===== src/rtl/medidor_periodo.sv =====
// Period and high-time meter for a clock-like signal sampled as data in the clk domain.
// Results are in clk cycles and saturate at 2^W-1. A saturated capture sets a sticky overflow flag.
module medidor_periodo #(
    parameter int W = 16
) (
    input  logic         clk,
    input  logic         reset,
    input  logic         in_clk,
    output logic [W-1:0] period,
    output logic [W-1:0] high_time,
    output logic         valid,
    output logic         overflow
);

    typedef enum logic [1:0] {
        IDLE = 2'd0,
        HIGH = 2'd1,
        LOW  = 2'd2
    } state_t;

    localparam logic [W-1:0] CNT_MAX = {W{1'b1}};

    function automatic logic [W-1:0] sat_inc(input logic [W-1:0] v);
        return (v == CNT_MAX) ? v : v + W'(1);
    endfunction

    function automatic logic is_sat(input logic [W-1:0] v);
        return (v == CNT_MAX);
    endfunction

    state_t         state_q, state_d;
    logic           in_d_q;
    logic [W-1:0]   cnt_q, cnt_d;
    logic [W-1:0]   hi_q, hi_d;
    logic [W-1:0]   period_q, period_d;
    logic [W-1:0]   high_time_q, high_time_d;
    logic           valid_q, valid_d;
    logic           overflow_q, overflow_d;
    logic           rise, fall;

    assign rise = in_clk & ~in_d_q;
    assign fall = ~in_clk & in_d_q;

    always_ff @(posedge clk) begin
        if (!reset) begin
            state_q <= IDLE;
        end else begin
            state_q <= state_d;
        end
    end

    // A rise in HIGH or a fall in LOW cannot happen, so the state simply holds on them.
    always_comb begin
        state_d = state_q;
        case (state_q)
            IDLE:    if (rise) state_d = HIGH;
            HIGH:    if (fall) state_d = LOW;
            LOW:     if (rise) state_d = HIGH;
            default: state_d = IDLE;
        endcase
    end

    always_comb begin
        cnt_d       = rise ? W'(1) : sat_inc(cnt_q);
        hi_d        = hi_q;
        period_d    = period_q;
        high_time_d = high_time_q;
        valid_d     = 1'b0;
        overflow_d  = overflow_q;
        case (state_q)
            HIGH: begin
                if (fall) begin
                    hi_d = cnt_q;
                    if (is_sat(cnt_q)) overflow_d = 1'b1;
                end
            end
            LOW: begin
                if (rise) begin
                    period_d    = cnt_q;
                    high_time_d = hi_q;
                    valid_d     = 1'b1;
                    if (is_sat(cnt_q)) overflow_d = 1'b1;
                end
            end
            default: ;
        endcase
    end

    // in_d resets high so an input already high at release does not count as a rise.
    always_ff @(posedge clk) begin
        if (!reset) begin
            in_d_q      <= 1'b1;
            cnt_q       <= '0;
            hi_q        <= '0;
            period_q    <= '0;
            high_time_q <= '0;
            valid_q     <= 1'b0;
            overflow_q  <= 1'b0;
        end else begin
            in_d_q      <= in_clk;
            cnt_q       <= cnt_d;
            hi_q        <= hi_d;
            period_q    <= period_d;
            high_time_q <= high_time_d;
            valid_q     <= valid_d;
            overflow_q  <= overflow_d;
        end
    end

    assign period    = period_q;
    assign high_time = high_time_q;
    assign valid     = valid_q;
    assign overflow  = overflow_q;

endmodule


===== config.mk =====
export PLATFORM = asap7
export DESIGN_NAME = medidor_periodo
export DESIGN_NICKNAME = d
export VERILOG_FILES = /design/src/rtl/medidor_periodo.sv
export SDC_FILE = /design/constraint.sdc
export NUM_CORES = 1
export LEC_CHECK = 0
export ABC_AREA = 1
export BUFFER_PORTS_ARGS = -buffer_cell BUFx2_ASAP7_75t_R
export CELL_PAD_IN_SITES_DETAIL_PLACEMENT = 1
export CELL_PAD_IN_SITES_GLOBAL_PLACEMENT = 1
export CORE_AREA = 1 1 12.7 12.9
export CORNER = TC
export DETAILED_ROUTE_END_ITERATION = 10
export DIE_AREA = 0 0 13.7 13.9
export PLACE_DENSITY_LB_ADDON = 0.1
export SLEW_MARGIN = 20
export SYNTH_ARGS = -nofsm -noshare
export SYNTH_HDL_FRONTEND = slang
export SYNTH_SLANG_ARGS = --single-unit

===== constraint.sdc =====
# times in ps, capacitances in fF
create_clock -name clk -period 230 [get_ports clk]
set_input_delay 11.5 -clock clk [delete_from_list [all_inputs] [get_ports clk]]
set_output_delay 11.5 -clock clk [all_outputs]
set_load 1 [all_outputs]

==> summary.md, run 1 <==
Die
* 43 — row count
* 37 — boundary pin count
* 13.90 um — chip height
* 13.70 um — width of the die
* 190.4 um^2 — overall die area
* 0.3270 — Initial Util
* 135.4 um^2 — Core Region

Pwr
* 0.003429 V — peak ir drop on the vdd network
* 12310 nW/um^2 — power density cells
* 0.04965 uW — leakage component of the power

Job
* 0 — Maximum Capacitance Violations

Worst setup path
* 10 ps — setup slack of the worst register-to-register path
* 281 ps — required time of the critical path
* 6 — Worst Reg-to-Reg Cells
* flip-flop — critical path startpoint category
* 270 ps — Arrival @ worst endpoint
* 10 — CP max FO
* cnt_q[13] — Reg-to-Reg End
* flip-flop — endpoint type of the worst setup path
* cnt_q[6] — startpoint of the worst register-to-register path
* flip-flop to flip-flop — type of the worst setup path

Global route
* 2758 — number of global-route vias before repair
* 22 — largest net degree at the start of global routing
* 1.405 mm — first-pass GRT wire length
* 0 — Congestion Overflow GR
* 0.05955 — gr usage total

STA
* 0.8047 — Slew HR
* 4551 MHz — fmax
* 16.62 ps — final hold slack
* 4.558 ps — Clock Skews
* no — RSZ-0062 raised after global routing
* 0 ps — setup_tns
* 219.7 ps — final worst path period need
* 62.51 ps — transition time of the tightest slew-check pin
* 0 — count of endpoints failing hold in the final timing report
* 0 — max-slew violation count
* 0.9554 — ratio of final minimum period to clock period
* 0 — Final setup viols
* 10.27 ps — Setup WS post-layout

Yosys
* 0.1362 um^2 — average cell area after synthesis
* 325 — post-synthesis cell count
* DFFHQNx1_ASAP7_75t_R, INVx1_ASAP7_75t_R, AOI21x1_ASAP7_75t_R — most frequent cells after synthesis
* 0.4544 — area fraction of the dominant cell type after synthesis
* 44.28 um^2 — Mapped Area
* 328 — number of nets produced by synthesis
* 0 — proportion of synthesized flip-flops having asynchronous set or reset
* DFFHQNx1_ASAP7_75t_R, AOI21x1_ASAP7_75t_R, AO21x1_ASAP7_75t_R — synth top area cells
* 26 — Synth cell types
* 1 — count of synthesis-stage warnings from yosys
* DFFHQNx1_ASAP7_75t_R — area leader, netlist
* 0.4544 — post-synthesis sequential area ratio
* 69 — #FFs+latches synth
* DFFHQNx1_ASAP7_75t_R — most used flip-flop cell after synthesis
* DFFHQNx1_ASAP7_75t_R — most frequent cell after synthesis

Cells and area
* 0.3838 — Final Util
* 0.3805 — fraction of final layout cells with drive strength greater than 1
* 387 — final-stage net count
* 0 — ANT cells
* 475 — Final Instance Count excl. Fillers
* 17.39% — area added between synthesis and finish

Routing
* 0 — residual DRC count
* 35 — initial DRC count
* 30 um — M4 Routed Length
* 2788 — via count
* 5.869 — average vias per placed instance
* 2 — length of the first detailed-routing pass in iterations
* 400 um — M3 Wirelength
* 1.804 um — Routed wire per std cell
* 0 — number of antenna-violating nets in the routed design
* 857 um — final WL
* 398 um — M2 Wirelength

Clock tree
* built — CTS tree
* 64 ps — Worst-Skew Late Latency
* 21 ps — clock transition at the register clock pins on the worst setup and hold paths after CTS
* 69 — TritonCTS Sinks
* 9 — Inserted Clock Buffers
* 2 — number of buffers between clock root and the deepest sink
* BUFx4_ASAP7_75t_R — CTS root buf
* 3 — H-tree levels

Placed design
* 0.5441 — placer congestion estimate
* 2.510 ps — worst-case setup slack after placement
* 454 — instance count after placement with tap cells included
* 36 — count of buffers inserted at the top-level ports
* 644.9 um — HPWL after detailed placement

Min path
* 4 — Hold Path Stages
* reset — Min-Delay Startpoint
* primary input to flip-flop — class of the worst hold path
* cnt_q[0] — Hold EP

Status
* complete, no violations — status

## cells in the final DEF, fill, tap and decap left out, drive strengths merged
master,n
BUF,83
DFFHQN,69
INV,51
AOI21,47
AO21,41
OA21,31
NOR2,27
NAND2,15
XOR2,8
AND2,5
NAND3,3
OAI21,2
AND3,2
AND4,1
NOR3,1
XNOR2,1
AO32,1
OR2,1
## worst max-delay path by stage
stage	from	endpoint	slack, ps	cells after the start
6_report	cnt_q[6]	cnt_q[13]	10	6
5_1_grt	cnt_q[6]	cnt_q[14]	2	6
4_1_cts	cnt_q[6]	cnt_q[14]	0.5	6
3_5_place_dp	cnt_q[6]	cnt_q[14]	3	6
3_3_place_gp	cnt_q[6]	cnt_q[13]	5	6
2_1_floorplan	cnt_q[0]	cnt_q[10]	5	6
## metal layers
metal / global-route usage / part of all wire / vias up
M1: - / - / 1158
M2: 0.1388 / 0.46 / 1528
M3: 0.1089 / 0.47 / 71
M4: 0.01888 / 0.035 / 31
M5: 0.02650 / 0.032 / 0
M6: 0 / 0 / 0
M7: 0 / 0 / -
## state kept, by name (all words and copies together), names as in the netlist
name	count
cnt_q	16
hi_q	16
high_time	16
period	16
state_q	2
in_d_q	1
overflow	1
valid	1
## where the power goes
group	total [uW]	internal (uW)	switching (uW)
clock network	240	121	119
registers	364	360	3.81
logic	35.4	16.7	18.7
total	640	498	142
## final cells by class
cell class | instances | area [um^2]
fillers | 825 | 83.44
flip-flops and latches | 69 | 20.14
repair buffers | 67 | 5.395
well taps | 86 | 2.508
multi-input cells | 186 | 20.02
inverters | 51 | 2.274
clock buffers | 16 | 1.648
## repair_timing
item	4_1_cts	5_1_grt
endpoints found under the setup margin	0	4
resized for setup	0	1
setup buffers	0	1
hold endpoints to repair	4	1
hold buffers	3	1
## kinds of logic after synthesis
group | share of synthesized area
buffers and inverters | 0.09351
DFF | 0.4544
and+or+nand+nor | 0.1350
xor gates and xnor gates | 0.03260
AOI/OAI and AO/OA | 0.2845
## critical path, stage by stage, from the launching register on
cell and delay, ps:
DFFHQNx2_ASAP7_75t_R 80, NOR2x2_ASAP7_75t_R 20, NAND2x1_ASAP7_75t_R 17, NOR2x2_ASAP7_75t_R 25, AND2x6_ASAP7_75t_R 34, NOR2x1_ASAP7_75t_R 16
AOI21x1_ASAP7_75t_R 13
## metrics by stage
stage / cell area, um^2 / total power [uW]
2_1_floorplan: 44.28 / 404.8
3_3_place_gp: 49.94 / 413.7
3_5_place_dp: 49.94 / 413.8
4_1_cts: 51.80 / 645.6
5_1_grt: 51.98 / 660.2
6_report: 51.98 / 639.7
No activity file was read; power rests on OpenSTA's default activity.
==> run 2, diff against run 1 <==
REMOVE_ABC_BUFFERS = 1   (was not set)
==> run 2 against run 1 <==
Against the previous run:
- fmax up 0.16%
- clock power down 8.3%
- register-to-register slack about the same
- clock skew down 0.93 ps
- total power down 3.3%
==> summary.md, run 2 (synthesis gave the netlist of run 1 again) <==
STA
* no — RSZ-0062 raised after global routing
* 0 — count of endpoints failing hold in the final timing report
* 3.631 ps — Clock Skews
* 0.7808 — Slew HR
* 4558 MHz — fmax
* 10.63 ps — Setup WS post-layout
* 0 — Final setup viols
* 219.4 ps — final worst path period need
* 70.13 ps — transition time of the tightest slew-check pin
* 0 — max-slew violation count
* 0.9538 — ratio of final minimum period to clock period

Worst setup path
* 7 — CP max FO
* 269 ps — Arrival @ worst endpoint
* 80 ps — largest stage delay on the critical path
* flip-flop — endpoint type of the worst setup path
* DFFHQNx1_ASAP7_75t_R — slowest stage cell on the critical path
* NOR2x2, NAND2x1, NOR2x2, NAND2x2, AOI21x1, NOR2x2 — sequence of cells on the critical path
* flip-flop to flip-flop — type of the worst setup path
* 6 — Worst Reg-to-Reg Cells
* flip-flop — critical path startpoint category
* 280 ps — required time of the critical path
* NOR2x2_ASAP7_75t_R — cell occurring most often along the worst timing path

Global route
* 2834 — number of global-route vias before repair
* 1.384 mm — first-pass GRT wire length
* 0 — Congestion Overflow GR
* 0.05790 — gr usage total
* 26 — largest net degree at the start of global routing

Pwr
* 142.0 uW — Switch Pwr
* 476.7 uW — Internal Power
* 0.356 — proportion of power drawn by the clock network
* 11980 nW/um^2 — power density cells
* 0.056 — power share of the combinational group
* 0.2295 — proportion of total power due to net switching
* 0.04932 uW — leakage component of the power
* 0.004241 V — peak ir drop on the vdd network
* 0.588 — sequential power share

Placed design
* 36 — count of buffers inserted at the top-level ports
* 601.1 um — HPWL after detailed placement
* 0.5288 — placer congestion estimate
* 453 — instance count after placement with tap cells included
* 9.114 ps — worst-case setup slack after placement
* 49.97 um^2 — DP Area

Min path
* 4 — Hold Path Stages
* primary input to flip-flop — class of the worst hold path

Die
* 0.3270 — Initial Util
* 13.70 um — width of the die
* 43 — row count
* 37 — boundary pin count
* 13.90 um — chip height
* 190.4 um^2 — overall die area
* 135.4 um^2 — Core Region

Clock tree
* built — CTS tree
* 62 ps — Worst-Skew Late Latency
* 21 ps — clock transition at the register clock pins on the worst setup and hold paths after CTS
* 3 — H-tree levels
* BUFx4_ASAP7_75t_R — CTS root buf
* 9 — Inserted Clock Buffers
* 69 — TritonCTS Sinks
* 2 — number of buffers between clock root and the deepest sink

Cells and area
* 16.60% — area added between synthesis and finish
* DFFHQNx1_ASAP7_75t_R, INVx1_ASAP7_75t_R, AOI21x1_ASAP7_75t_R — top library cells by usage in the layout, fill and taps aside
* 384 — final-stage net count
* 51.63 um^2 — Final Cell Area
* 0 — ANT cells
* 471 — Final Instance Count excl. Fillers
* 0.3714 — fraction of final layout cells with drive strength greater than 1
* DFFHQNx1_ASAP7_75t_R — commonest non-fill, non-tap cell in the layout

Status
* complete, no violations — status

Routing
* 1.752 um — Routed wire per std cell
* 0 — number of antenna-violating nets in the routed design
* 41 — initial DRC count
* 5.830 — average vias per placed instance
* 0 — residual DRC count
* 2746 — via count
* 4 — length of the first detailed-routing pass in iterations
* 825 um — final WL

Job
* 0 — Maximum Capacitance Violations

-- run 2: cell types whose count changed in the layout (fill, tap and decap cells not counted), sizes merged --
cell | before | now
INV | 51 | 52
BUF | 83 | 78
-- run 2: power by group through the flow --
stage               sequential (uW)  combinational, uW  clock [uW]
floorplan                       379               23.1           0
global placement                379               34.6           0
detailed placement              379               34.7           0
CTS                             364               35.6         226
global route                    364               37.0         238
finish                          364               34.9         220
-- run 2: repair_timing --
| item | 4_1_cts | 5_1_grt |
|---|---|---|
| hold buffers | 3 | 0 |
| setup buffers | 0 | 0 |
| gates resized for setup | 0 | 0 |
| hold endpoints to repair | 3 | 0 |
-- run 2: final timing paths --
check                start            to  slack, ps
setup / recovery  cnt_q[6]     cnt_q[10]         11
hold / removal      in_clk    state_q[1]          5
setup reg to reg  cnt_q[6]     cnt_q[10]         11
hold reg to reg    hi_q[9]  high_time[9]         49
-- run 2: final cells by class --
| type | instances | area [um^2] |
|---|---|---|
| fillers | 811 | 83.79 |
| flip-flops and latches | 69 | 20.12 |
| multi-input cells | 186 | 20.02 |
| repair buffers | 64 | 5.263 |
| well taps | 86 | 2.508 |
| inverters | 51 | 2.274 |
| clock buffers | 14 | 1.371 |
| clock inverters | 1 | 0.07290 |
-- run 2: stage by stage --
step                      setup TNS, ps    util  hold slack [ps]  power [uW]
after floorplan                   -1327       -            14.59       402.5
after global placement                0  0.3690            42.91       413.2
after detailed placement              0  0.3690            43.32       413.4
after CTS                             0  0.3812            2.137       625.5
after global routing                  0  0.3812            1.402       639.0
final                                 0  0.3812            4.618       618.7
-- run 2: per-layer routing --
metal,wire length (um),GRT usage
M6,0,0
M5,27,0.02498
M2,391,0.1353
M4,37,0.02031
M7,0,0
M3,368,0.1046
-- run 2: critical path: cells and delay by family (launching register included) --
family / cells / cell delay (ps)
flops: 1 / 80
compound gates: 1 / 19
simple gates: 5 / 107
==> run 3, diff against run 2 <==
CELL_PAD_IN_SITES_DETAIL_PLACEMENT = 0   (was 1)
CELL_PAD_IN_SITES_GLOBAL_PLACEMENT = 2   (was 1)
==> run 3 against run 2 <==
Against the previous run:
- clock-buffer cell count grew 2
- sequential share of layout area shrank 0.17 points
- highest routed layer unchanged
- largest cell class unchanged
- non-clock buffer count is the same
- largest power group unchanged
==> summary.md, run 3 (synthesis gave the netlist of run 1 again) <==
Global route
* 0 — Congestion Overflow GR
* 2684 — number of global-route vias before repair
* 34 — largest net degree at the start of global routing
* 1.314 mm — first-pass GRT wire length
* 0.05564 — gr usage total

Clock tree
* built — CTS tree
* 2 — number of buffers between clock root and the deepest sink
* 9 — Inserted Clock Buffers
* 63 ps — Worst-Skew Late Latency
* 22 ps — clock transition at the register clock pins on the worst setup and hold paths after CTS
* 0 — number of post-CTS setup repair buffers
* 3 — H-tree levels
* 69 — TritonCTS Sinks
* BUFx4_ASAP7_75t_R — CTS root buf

STA
* 0.7412 — Slew HR
* 0 — max-slew violation count
* 12.76 ps — Setup WS post-layout
* 217.2 ps — final worst path period need
* 0.9445 — ratio of final minimum period to clock period
* 4.078 ps — Clock Skews
* 82.81 ps — transition time of the tightest slew-check pin
* 0 — Final setup viols
* 0 — count of endpoints failing hold in the final timing report
* 4603 MHz — fmax
* no — RSZ-0062 raised after global routing

Routing
* 0 — number of antenna-violating nets in the routed design
* 3 — length of the first detailed-routing pass in iterations
* 1.699 um — Routed wire per std cell
* 0 — residual DRC count
* 5.744 — average vias per placed instance
* 2711 — via count
* 44 — initial DRC count
* 802 um — final WL

Die
* 13.90 um — chip height
* 135.4 um^2 — Core Region
* 190.4 um^2 — overall die area
* 13.70 um — width of the die
* 0.3270 — Initial Util
* 37 — boundary pin count
* 43 — row count

Cells and area
* 17.19% — area added between synthesis and finish
* 0.3756 — fraction of final layout cells with drive strength greater than 1
* DFFHQNx1_ASAP7_75t_R — commonest non-fill, non-tap cell in the layout
* 384 — final-stage net count
* DFFHQNx1_ASAP7_75t_R, INVx1_ASAP7_75t_R, AOI21x1_ASAP7_75t_R — top library cells by usage in the layout, fill and taps aside
* 0.3832 — Final Util
* 0 — ANT cells

Min path
* primary input to flip-flop — class of the worst hold path

Worst setup path
* 10 — CP max FO
* 279 ps — required time of the critical path
* 266 ps — Arrival @ worst endpoint
* flip-flop — critical path startpoint category
* flip-flop to flip-flop — type of the worst setup path
* flip-flop — endpoint type of the worst setup path

Status
* complete, no violations — status

Placed design
* 11.14 ps — worst-case setup slack after placement
* 570.2 um — HPWL after detailed placement
* 0.5352 — placer congestion estimate
* 36 — count of buffers inserted at the top-level ports

Pwr
* 0.003889 V — peak ir drop on the vdd network
* 0.04977 uW — leakage component of the power
* 12420 nW/um^2 — power density cells

Job
* 0 — Maximum Capacitance Violations

## run 3: where the power goes
group          switching, uW  internal, uW
Sequential              3.73           360
Clock                    119           127
Combinational           18.4          16.3
Total                    141           504
## run 3: critical path, cell delays in order, from the launching register on
cell	delay, ps
DFFHQNx2_ASAP7_75t_R	79
NOR2x2_ASAP7_75t_R	19
NAND2x1_ASAP7_75t_R	16
NOR2x2_ASAP7_75t_R	24
AND2x6_ASAP7_75t_R	34
NOR2x1_ASAP7_75t_R	16
AOI21x1_ASAP7_75t_R	12
## run 3: path summary, 6_finish.rpt
check             startpoint            to  slack, ps  cells after the start
setup / recovery    cnt_q[6]     cnt_q[13]         13                      6
hold / removal        in_clk    state_q[1]          3                      4
setup reg to reg    cnt_q[6]     cnt_q[13]         13                      6
hold reg to reg      hi_q[1]  high_time[1]         51                      1
## run 3: routing by layer
layer	wire [um]	track usage
M3	363	0.1004
M2	374	0.1293
M6	0	0
M4	35	0.01826
M7	0	0
M5	28	0.02607
## run 3: repair_timing
action,in CTS,in global routing
endpoints found under the hold margin,3,0
gates resized for setup,0,1
setup endpoints to repair,0,1
hold buffers,3,0
## run 3: area by class of cell
class,count,area (um^2)
inverters,51,2.274
well taps,86,2.508
repair buffers,64,5.263
multi-input cells,186,20.02
flip-flops and latches,69,20.14
clock buffers,16,1.691
fillers,702,83.53
## run 3: per-stage QoR
stage	hold WS, ps	instances	setup TNS (ps)	area (um^2)	total power, uW
2_1_floorplan	14.59	306	-1327	42.41	402.5
4_1_cts	2.873	472	0	51.88	652.6
6_report	3.345	472	0	51.89	644.6
3_3_place_gp	43.35	453	0	49.97	413.4
5_1_grt	2.432	472	0	51.89	664.9
3_5_place_dp	43.51	453	0	49.97	413.3
